<file path="src/rtl/rtmc_pkg.sv">
// Shared rtmc definitions: bus widths, arbiter state encoding and defaults.
package rtmc_pkg;

    localparam int unsigned ADDR_W = 8;
    localparam int unsigned DATA_W = 8;

    // Default number of cycles the arbiter waits for a target ack.
    localparam int unsigned ARB_TIMEOUT_DEF = 15;

    typedef enum logic [1:0] {
        StIdle,
        StIssue,
        StWait,
        StDone
    } arb_state_t;

endpackage

</file>
<file path="src/rtl/rtmc_reg_arb_if.sv">
// Requester-side and register-target-side signals of the rtmc register arbiter.
// master: the arbiter. slave: the requesters and the register target.
interface rtmc_reg_arb_if #(
    parameter int unsigned NREQ = 2
);
    import rtmc_pkg::*;

    logic [NREQ-1:0]        req_wr;
    logic [NREQ-1:0]        req_rd;
    logic [NREQ*ADDR_W-1:0] req_addr;
    logic [NREQ*DATA_W-1:0] req_wdat;
    logic [NREQ-1:0]        req_ack;
    logic                   req_err;
    logic [DATA_W-1:0]      req_rdat;

    logic [ADDR_W-1:0]      reg_addr;
    logic [DATA_W-1:0]      reg_wdat;
    logic                   reg_wr;
    logic                   reg_rd;
    logic [DATA_W-1:0]      reg_rdat;
    logic                   reg_ack;

    modport master (
        input  req_wr, req_rd, req_addr, req_wdat, reg_rdat, reg_ack,
        output req_ack, req_err, req_rdat, reg_addr, reg_wdat, reg_wr, reg_rd
    );

    modport slave (
        output req_wr, req_rd, req_addr, req_wdat, reg_rdat, reg_ack,
        input  req_ack, req_err, req_rdat, reg_addr, reg_wdat, reg_wr, reg_rd
    );

endinterface

</file>
<file path="src/rtl/rtmc_rr_pick.sv">
// Combinational round-robin picker: first pending index after `last`, wrapping.
module rtmc_rr_pick #(
    parameter int unsigned N = 2,
    localparam int unsigned IW = (N > 1) ? $clog2(N) : 1
) (
    input  logic [N-1:0]  pending,
    input  logic [IW-1:0] last,
    output logic          valid,
    output logic [IW-1:0] idx
);

    logic [IW-1:0] pos;

    // Scan from lowest priority (last itself) to highest (last+1); the final hit wins.
    always_comb begin
        valid = 1'b0;
        idx   = '0;
        pos   = '0;
        for (int k = int'(N); k >= 1; k--) begin
            pos = IW'((int'(last) + k) % int'(N));
            if (pending[pos]) begin
                valid = 1'b1;
                idx   = pos;
            end
        end
    end

endmodule

</file>
<file path="src/rtl/rtmc_reg_arb.sv">
// Round-robin arbiter/sequencer sharing one register target between NREQ requesters.
// A missing target ack turns into an error completion after TIMEOUT cycles of waiting.
module rtmc_reg_arb #(
    parameter int unsigned NREQ    = 2,
    parameter int unsigned TIMEOUT = rtmc_pkg::ARB_TIMEOUT_DEF
) (
    input  logic           clk,
    input  logic           rst_n,
    rtmc_reg_arb_if.master bus
);
    import rtmc_pkg::*;

    localparam int unsigned IW = $clog2(NREQ);

    arb_state_t      state;
    logic [IW-1:0]   last;
    logic [IW-1:0]   grant;
    logic            is_wr;
    logic [7:0]      cnt;
    logic [NREQ-1:0] pending;
    logic [NREQ-1:0] grant_oh;
    logic            pick_valid;
    logic [IW-1:0]   pick_idx;
    logic            timed_out;

    assign pending   = bus.req_wr | bus.req_rd;
    assign grant_oh  = {{(NREQ-1){1'b0}}, 1'b1} << grant;
    assign timed_out = (cnt == 8'(TIMEOUT));

    rtmc_rr_pick #(
        .N (NREQ)
    ) u_pick (
        .pending (pending),
        .last    (last),
        .valid   (pick_valid),
        .idx     (pick_idx)
    );

    // Transaction sequencer; every requester and bus output is a flop.
    always_ff @(posedge clk or negedge rst_n) begin
        if (!rst_n) begin
            state        <= StIdle;
            last         <= IW'(NREQ - 1);
            grant        <= '0;
            is_wr        <= 1'b0;
            cnt          <= '0;
            bus.req_ack  <= '0;
            bus.req_err  <= 1'b0;
            bus.req_rdat <= '0;
            bus.reg_addr <= '0;
            bus.reg_wdat <= '0;
            bus.reg_wr   <= 1'b0;
            bus.reg_rd   <= 1'b0;
        end else begin
            case (state)
                StIdle: begin
                    if (pick_valid) begin
                        grant        <= pick_idx;
                        last         <= pick_idx;
                        // Write wins when a requester raises both ops.
                        is_wr        <= bus.req_wr[pick_idx];
                        bus.reg_wr   <= bus.req_wr[pick_idx];
                        bus.reg_rd   <= ~bus.req_wr[pick_idx];
                        bus.reg_addr <= bus.req_addr[int'(pick_idx) * int'(ADDR_W) +: ADDR_W];
                        bus.reg_wdat <= bus.req_wdat[int'(pick_idx) * int'(DATA_W) +: DATA_W];
                        state        <= StIssue;
                    end
                end
                StIssue, StWait: begin
                    bus.reg_wr <= 1'b0;
                    bus.reg_rd <= 1'b0;
                    if (bus.reg_ack) begin
                        bus.req_ack  <= grant_oh;
                        bus.req_err  <= 1'b0;
                        bus.req_rdat <= is_wr ? '0 : bus.reg_rdat;
                        state        <= StDone;
                    end else if (state == StWait && timed_out) begin
                        bus.req_ack  <= grant_oh;
                        bus.req_err  <= 1'b1;
                        bus.req_rdat <= '1;
                        state        <= StDone;
                    end else begin
                        // Count starts at 1 in the first WAIT cycle.
                        cnt   <= (state == StIssue) ? 8'd1 : cnt + 8'd1;
                        state <= StWait;
                    end
                end
                StDone: begin
                    bus.req_ack <= '0;
                    bus.req_err <= 1'b0;
                    state       <= StIdle;
                end
                default: state <= StIdle;
            endcase
        end
    end

endmodule

</file>
<file path="src/flat_wrapper.sv">
// flat-port wrapper written by rule: the top's interface ports become plain ports
module rtmc_reg_arb_flat import rtmc_pkg::*;
#(
    parameter int unsigned NREQ    = 2,
    parameter int unsigned TIMEOUT = rtmc_pkg::ARB_TIMEOUT_DEF
)
  (clk, rst_n, bus_req_wr, bus_req_rd, bus_req_addr, bus_req_wdat, bus_reg_rdat, bus_reg_ack, bus_req_ack, bus_req_err, bus_req_rdat, bus_reg_addr, bus_reg_wdat, bus_reg_wr, bus_reg_rd);
  rtmc_reg_arb_if #(.NREQ(NREQ)) bus_i ();
  input  logic clk;
  input  logic rst_n;
  input wire logic [$bits(bus_i.req_wr)-1:0] bus_req_wr;
  input wire logic [$bits(bus_i.req_rd)-1:0] bus_req_rd;
  input wire logic [$bits(bus_i.req_addr)-1:0] bus_req_addr;
  input wire logic [$bits(bus_i.req_wdat)-1:0] bus_req_wdat;
  input wire logic [$bits(bus_i.reg_rdat)-1:0] bus_reg_rdat;
  input wire logic [$bits(bus_i.reg_ack)-1:0] bus_reg_ack;
  output wire logic [$bits(bus_i.req_ack)-1:0] bus_req_ack;
  output wire logic [$bits(bus_i.req_err)-1:0] bus_req_err;
  output wire logic [$bits(bus_i.req_rdat)-1:0] bus_req_rdat;
  output wire logic [$bits(bus_i.reg_addr)-1:0] bus_reg_addr;
  output wire logic [$bits(bus_i.reg_wdat)-1:0] bus_reg_wdat;
  output wire logic [$bits(bus_i.reg_wr)-1:0] bus_reg_wr;
  output wire logic [$bits(bus_i.reg_rd)-1:0] bus_reg_rd;
  assign bus_i.req_wr = bus_req_wr;
  assign bus_i.req_rd = bus_req_rd;
  assign bus_i.req_addr = bus_req_addr;
  assign bus_i.req_wdat = bus_req_wdat;
  assign bus_i.reg_rdat = bus_reg_rdat;
  assign bus_i.reg_ack = bus_reg_ack;
  assign bus_req_ack = bus_i.req_ack;
  assign bus_req_err = bus_i.req_err;
  assign bus_req_rdat = bus_i.req_rdat;
  assign bus_reg_addr = bus_i.reg_addr;
  assign bus_reg_wdat = bus_i.reg_wdat;
  assign bus_reg_wr = bus_i.reg_wr;
  assign bus_reg_rd = bus_i.reg_rd;
  rtmc_reg_arb #(.NREQ(NREQ), .TIMEOUT(TIMEOUT)) u_core (.clk(clk), .rst_n(rst_n), .bus(bus_i));
endmodule
</file>
<file path="config.mk">
export PLATFORM = ihp-sg13g2
export DESIGN_NAME = rtmc_reg_arb_flat
export DESIGN_NICKNAME = d
export VERILOG_FILES = /design/src/rtl/rtmc_pkg.sv /design/src/rtl/rtmc_reg_arb_if.sv /design/src/rtl/rtmc_rr_pick.sv /design/src/rtl/rtmc_reg_arb.sv /design/src/flat_wrapper.sv
export SDC_FILE = /design/constraint.sdc
export NUM_CORES = 1
export LEC_CHECK = 0
export ABC_AREA = 1
export CAP_MARGIN = 30
export CORE_AREA = 24 24 112 115
export DETAILED_ROUTE_END_ITERATION = 10
export DIE_AREA = 0 0 136 139
export DONT_BUFFER_PORTS = 1
export GPL_TIMING_DRIVEN = 0
export PLACE_DENSITY = 0.76
export SYNTH_ARGS = -nofsm -noshare
export SYNTH_HDL_FRONTEND = slang
export SYNTH_HIERARCHICAL = 1
export SYNTH_SLANG_ARGS = --single-unit
</file>
<file path="constraint.sdc">
create_clock -name clk -period 3.1 [get_ports clk]
set_clock_uncertainty 0.2 [all_clocks]
set_input_delay 0.62 -clock clk [delete_from_list [all_inputs] [get_ports clk]]
set_output_delay 0.62 -clock clk [all_outputs]
set_load 0.02 [all_outputs]
</file>
# Yosys cells after proc, flatten, opt, wreduce, memory -nomap -nowiden
# Cells that the tools add are included.
[word_totals] mem_count=0 mem_bits_rw=0 in_bits=47 elab_cells=70 mem_bits_ro=0 latch_bits=0 reg_bits=42
[op_classes] n_mux=28 multipliers=0 reduce_logical=11 n_shift=3 n_div=0 eq_ne=6 n_bitwise=4 add_sub_neg=3 n_lt_le_gt_ge=3
[op_table] op="8-bit 2-to-1 mux" n=4
[op_table] op="16-bit by 5-bit indexed part select with 8-bit output" n=2
[op_table] op="1-bit 2-to-1 mux" n=15
[op_table] op="8-bit by 1-bit adder with 8-bit output (second input constant)" n=1
[op_table] op="8-bit by 4-bit equality test with 1-bit output (second input constant)" n=1
[op_table] op="2-bit 2-to-1 mux" n=4
[op_table] op="2-bit AND reduction" n=4
[op_table] op="1-bit by 2-bit < comparator with 1-bit output (second input constant)" n=3
[op_table] op="1-bit one-hot mux with 2 select lines" n=3
[op_table] op="2-bit one-hot mux with 3 select lines" n=1
[op_table] op="2-bit nonzero test" n=3
[op_table] op="2-bit equality test (second input constant)" n=2
[op_table] op="2-bit one-hot mux with 2 select lines" n=1
[op_table] op="3-bit by 2-bit != test with 1-bit output (second input constant)" n=1
[op_table] op="1-bit NOT" n=3
[op_table] op="3-bit AND reduction" n=1
[op_table] op="1-bit adder (second input constant)" n=2
[op_table] op="2-bit by 1-bit equality test with 1-bit output (second input constant)" n=1
[op_table] op="2-bit logical NOT" n=1
[op_table] op="2-bit by 1-bit != test with 1-bit output (second input constant)" n=1
[op_table] op="2-bit bitwise OR" n=1
[op_table] op="2-bit OR reduction" n=1
[op_table] op="1-bit by 1-bit left shift with 2-bit output (first input constant)" n=1
[op_table] op="1-bit logical AND" n=1

# Depth between registers and ports, before layout
[depth] word_depth=10 ltp_mapped=9 ltp_nobuf=9

# Modules after synthesis
# The synthesis kept the hierarchy.
[modules_own_cells] module="rtmc_reg_arb" n_inst=1 area_per_inst_um2=3717.4 seq_area_each_um2=2057.5 cells_each=234
[modules_own_cells] module="rtmc_rr_pick" n_inst=1 area_per_inst_um2=34.5 seq_area_each_um2=0.0 cells_each=3

# Worst setup path before layout
# No wires, ideal clock.
[synth_path] path_kind="input port to flip-flop" from="input bus_req_wr[1]" to="register, netlist name u_core/bus.reg_addr[4]" setup_time_ns=0.126 arrival_ns=1.242 stages=8 setup_slack_ns=1.532 path_buffers=1 path_cell_list="or2_1 -> inv_4 -> a21oi_2 -> inv_1 -> buf_1 -> nand2b_1 -> o21ai_1 -> a21oi_1"
[synth_via] elab_chain_len=6 elab_cells_between_ends=11 classes_between="1 x shift; 8 x mux; 1 x bitwise; 1 x reduce/logical"
[synth_lines] item="start, declared" line_no="flat_wrapper.sv:11" text="input wire logic [$bits(bus_i.req_wr)-1:0] bus_req_wr;"
[synth_lines] item="2-bit bitwise OR (*)" line_no="rtmc_reg_arb.sv:26" text="assign pending = bus.req_wr | bus.req_rd;"
[synth_lines] item="1-bit 2-to-1 mux (implied by the code) (2 in a row)" line_no="rtmc_rr_pick.sv:21" text="if (pending[pos]) begin"
[synth_lines] item="1-bit 2-to-1 mux" line_no="rtmc_rr_pick.sv:21"
[synth_lines] item="1-bit 2-to-1 mux (*)" line_no="rtmc_rr_pick.sv:21"
[synth_lines] item="named net u_core.pick_idx" line_no="rtmc_reg_arb.sv:23" text="logic [IW-1:0] pick_idx;"
[synth_lines] item="16-bit by 5-bit indexed part select with 8-bit output (*)" line_no="rtmc_reg_arb.sv:64" text="bus.reg_addr <= bus.req_addr[int'(pick_idx) * int'(ADDR_W) +: ADDR_W];"
# The timed path passes the listed nets; every way through them passes the cells marked *. The select of a mux whose other input is x is not followed.
# A chain may end at the register's enable or synchronous reset.

# Worst setup path after layout
[layout_path] from="input bus_req_wr[1]" to="register, netlist name u_core/bus.reg_addr[0]"
[layout_via] elab_chain_len=6 elab_cells_between_ends=11 classes_between="1 x shift; 8 x mux; 1 x bitwise; 1 x reduce/logical"
[layout_lines] item="2-bit bitwise OR (*)" line_no="rtmc_reg_arb.sv:26"
[layout_lines] item="1-bit 2-to-1 mux (implied by the code) (2 in a row)" line_no="rtmc_rr_pick.sv:21"
[layout_lines] item="1-bit 2-to-1 mux" line_no="rtmc_rr_pick.sv:21"
[layout_lines] item="1-bit 2-to-1 mux (*)" line_no="rtmc_rr_pick.sv:21"
[layout_lines] item="named net u_core.pick_valid" line_no="rtmc_reg_arb.sv:22" text="logic pick_valid;"
[layout_lines] item="2-bit AND reduction (no line) (*)"
# Marks and branches as above.

==> impl_summary.md <==
GRT
In the global route stage, overall resource usage came out at 0.0549. The total overflow left after global routing is 0. The first global-routing pass estimated roughly 11000 um of wire. Entering global routing, the biggest net connects 43 pins. The initial antenna violation count was 0. The number of global-route vias before repair is ~1600.

Placement
The minimum setup slack after placement is roughly 1300 ps. Summed over all nets, the half-perimeter wirelength after detailed placement is ~5900 um. The placed cell area is between 3000 and 4000 sq um.

The congestion estimate from routability-driven global placement came to ~0.56. The count of buffers added on input and output ports is 0.

Pwr
The standby leakage power is about 240 nW. The power density relative to cell area is 489 nW/um^2. Of the total power, combinational logic draws 0.235. The net switching power is 0.608 mW. The fraction of power spent switching nets is 0.312. The highest ir drop seen on vdd is around 4.6 mV.

The part of the total power dissipated in the clock network is 0.122. The internal power component is between 1 and 1.5 mW. The share of total power dissipated in sequential elements is 0.643.

Layout
The fill cell total of the finished layout is approximately 450. The end-of-flow core utilization is 0.522. After the last flow step, the layout net total stands at 305. In the final layout, the multi-input gates occupy between 1000 and 1500 sq um.

Of the cells placed in the final design, the portion with a size suffix greater than 1 is 0.134. From synthesis to final layout, the design area changed by 6.29%. The final instance area is 3990 sq um. The sequential cell area is 2060 sq um.

The total inserted antenna cells is 0.

CTS
The clock insertion delay at the later pin of the skew report is 230 ps. TritonCTS built the clock tree. The clock slew seen by the registers of the worst setup and hold paths is 40 ps. The CTS root buffer is sg13g2_buf_4. TritonCTS created 9 clock buffers. The clock tree buffer depth is 2. After clock tree synthesis, the flow added hold-fix buffers numbering 0. The number of buffers added for setup after CTS is 0. In this run the number of H-tree levels came out at 3.

The post-CTS resize count is 0. The CTS sink count is 42.

Drt
The routed layout has about 1600 vias. The first TritonRoute pass finished after 4 iterations. The total wire length after detailed routing is 7380 um. The count of nets left with antenna violations once routing finished came out at 0.

The count of unresolved DRC violations after routing is 0. The wire length per cell is about 28 um. The number of DRC markers after the initial detailed-route iteration is 97. The per-cell via count in the routed design is 5.96.

Setup path
Among cell families on the critical path, the largest total delay comes from buffers and inverters. The type of the worst setup path is primary input to register. The worst path arrival time is about 1500 ps. Together, buffers and inverters on the worst path number 5. The type of origin of the critical path is a primary input. STA classifies the critical path endpoint as a register. The library cell appearing most often on the critical path is sg13g2_buf_1. The worst-path maximum fanout is 8. The signal on the critical path passes through or2_1, inv_4, nand2b_1, inv_1, nor2_2, buf_1, buf_1, buf_1, a21oi_1. In this design, the stage delay of the slowest critical-path cell is about 190 ps.

At the worst endpoint, the required time is roughly 3000 ps. The slowest stage of the critical path belongs to the cell sg13g2_buf_1.

STA
The sum of negative setup slack is 0 ps. The worst-case headroom to the max-slew limit is 0.912. The share of the clock period used by the worst path after layout is 0.505. Derived from the worst setup path, the maximum achievable clock frequency is 639 MHz. The number of max-fanout violations in the final report is 0. The max-slew violation count is 0. The post-route worst setup slack is approximately 1500 ps. The count of final setup violators is 0. The actual slew at the worst max-slew pin is about 220 ps. Setup repair after global routing left no endpoint under its margin.

The hold violation total from the final report was 0. The final critical-path required period is ~1600 ps.

Logic synthesis
Summing every instance area after synthesis gives 3750 sq um. Of the total synthesized cell area, the portion taken by AND, OR, NAND and NOR gates is 0.245. After synthesis, the cell types taking the most area are sg13g2_dfrbpq_1 55%, sg13g2_o21ai_1 6.3%, sg13g2_nand2_1 5.4%. By area, the combinational part of the netlist is dominated by simple AND/OR/NAND/NOR gates. The part of the Yosys area used for sequential elements is 0.548. The proportion of netlist area held by the largest area contributor is 0.548.

The yosys synthesis warning count is 5. The count of different cell masters after synthesis is 25. After synthesis the netlist holds a flip-flop and latch count of 42. The xor-xnor portion of the synthesized cell area is 0.0116.

The flip-flop cell with the highest count after synthesis is sg13g2_dfrbpq_1. Averaged over all synthesized cells, the footprint is about 16 sq um. The synthesized net count is 284.

Sorting the synthesized cells by how often they occur yields 42 x sg13g2_dfrbpq_1, 28 x sg13g2_nand2_1, 26 x sg13g2_o21ai_1. The most instantiated library cell after synthesis is sg13g2_dfrbpq_1. Synthesis handed over a netlist of 237 instances. Of the post-synthesis cell area, the part taken by muxes is 0. The compound-cell area share of the yosys netlist is 0.139. The library cell with the largest summed area after synthesis is sg13g2_dfrbpq_1.

Flow run
Across the run, the number of max-cap violations was 0.

Die
The count of boundary I/O pins is 76. The count of standard-cell rows is 23. The die span in x is about 140 um. The number of tap cells inserted is 0.

The placeable core region is about 7600 sq um. The die is about 140 um tall. The initial core utilization is 0.491. The total die area is between 15000 and 20000 sq um.

Hold path
The class of the tightest hold or removal check is register to register.

Run status
The run finished with clean final reports.
==> state kept, by name, indices dropped and copies added (netlist names) <==
name,count
u_core/bus.reg_addr,8
u_core/bus.reg_rd,1
u_core/bus.reg_wdat,8
u_core/bus.reg_wr,1
u_core/bus.req_ack,2
u_core/bus.req_err,1
u_core/bus.req_rdat,8
u_core/cnt,8
u_core/grant,1
u_core/is_wr,1
u_core/last,1
u_core/state,2
==> power by group through the flow <==
| stage | sequential (mW) | combinational, mW | clock [mW] |
|---|---|---|---|
| 2_1_floorplan | 1.22 | 0.354 | 0 |
| 3_3_place_gp | 1.27 | 0.417 | 0 |
| 3_5_place_dp | 1.27 | 0.463 | 0 |
| 4_1_cts | 1.27 | 0.459 | 0.242 |
| 5_1_grt | 1.28 | 0.524 | 0.267 |
| 6_report | 1.25 | 0.459 | 0.239 |
==> layout by cell type (no fill, tap or decap) <==
cell type,n
sg13g2_nand3b_1,1
sg13g2_a21oi_1,19
sg13g2_nor2b_2,1
sg13g2_or2_1,2
sg13g2_a22oi_1,8
sg13g2_nor2_1,24
sg13g2_nand3_1,6
sg13g2_nand2b_2,2
sg13g2_dfrbpq_1,42
sg13g2_inv_1,27
sg13g2_buf_8,1
sg13g2_a21oi_2,1
sg13g2_xnor2_1,2
sg13g2_buf_4,9
sg13g2_a21o_1,1
sg13g2_nor3_1,1
sg13g2_nand2_2,13
sg13g2_nand2b_1,20
sg13g2_buf_1,16
sg13g2_nor2b_1,3
sg13g2_o21ai_1,26
sg13g2_xor2_1,1
sg13g2_nor2_2,5
sg13g2_inv_4,2
sg13g2_inv_2,1
sg13g2_nand2_1,28
==> path summary, 6_finish.rpt <==
path                          startpoint                endpoint  slack (ps)  cells past startpoint
max                        bus_req_wr[1]  u_core/bus.reg_addr[0]        1530                      9
min                         u_core/grant   u_core/bus.req_ack[1]         100                      2
max reg2reg                u_core/cnt[0]           u_core/cnt[1]        1580                      8
min reg2reg                 u_core/grant   u_core/bus.req_ack[1]         100                      2
max in group asynchronous          rst_n  u_core/bus.req_rdat[1]        2390                      0
min in group asynchronous          rst_n         u_core/state[0]         280                      0
==> worst reg2reg max path, delay by kind of cell (launching register included) <==
family | cells | stage delay [ps]
buffers and inverters | 2 | 290
flip-flops | 1 | 240
AND/OR/NAND/NOR | 5 | 610
AO/OA/AOI/OAI | 1 | 40
==> cell type report <==
type	count	share of cell area
buffer	7	0.0168
clock inverter	6	0.00819
timing repair buffer	10	0.0182
inverter	24	0.0359
sequential	42	0.516
multi-input combinational	164	0.372
clock buffer	9	0.0328
==> metal layers <==
layer / global-route usage / vias to the layer above / wire length (um)
Metal1: - / 847 / -
Metal2: 0.126 / 703 / 3680
Metal3: 0.0964 / 12 / 3670
Metal4: 0 / 0 / 26
Metal5: 0 / - / 0
==> kinds of logic (layout without fill, tap and decap cells) <==
kind of cell | count (synthesis) | count (layout)
XOR/XNOR | 3 | 3
buffers and inverters | 31 | 56
AND/OR/NAND/NOR | 106 | 106
AO/OA/AOI/OAI | 55 | 55
flip-flops | 42 | 42
==> stage by stage <==
| stage | total power [mW] | instances | hold slack (ps) |
|---|---|---|---|
| 2_1_floorplan | 1.57 | 237 | 78.6 |
| 3_3_place_gp | 1.69 | 237 | 91.5 |
| 3_5_place_dp | 1.73 | 247 | 98.2 |
| 4_1_cts | 1.97 | 262 | 110 |
| 5_1_grt | 2.07 | 262 | 130 |
| 6_report | 1.95 | 262 | 104 |
No activity file was read; power rests on OpenSTA's default activity.
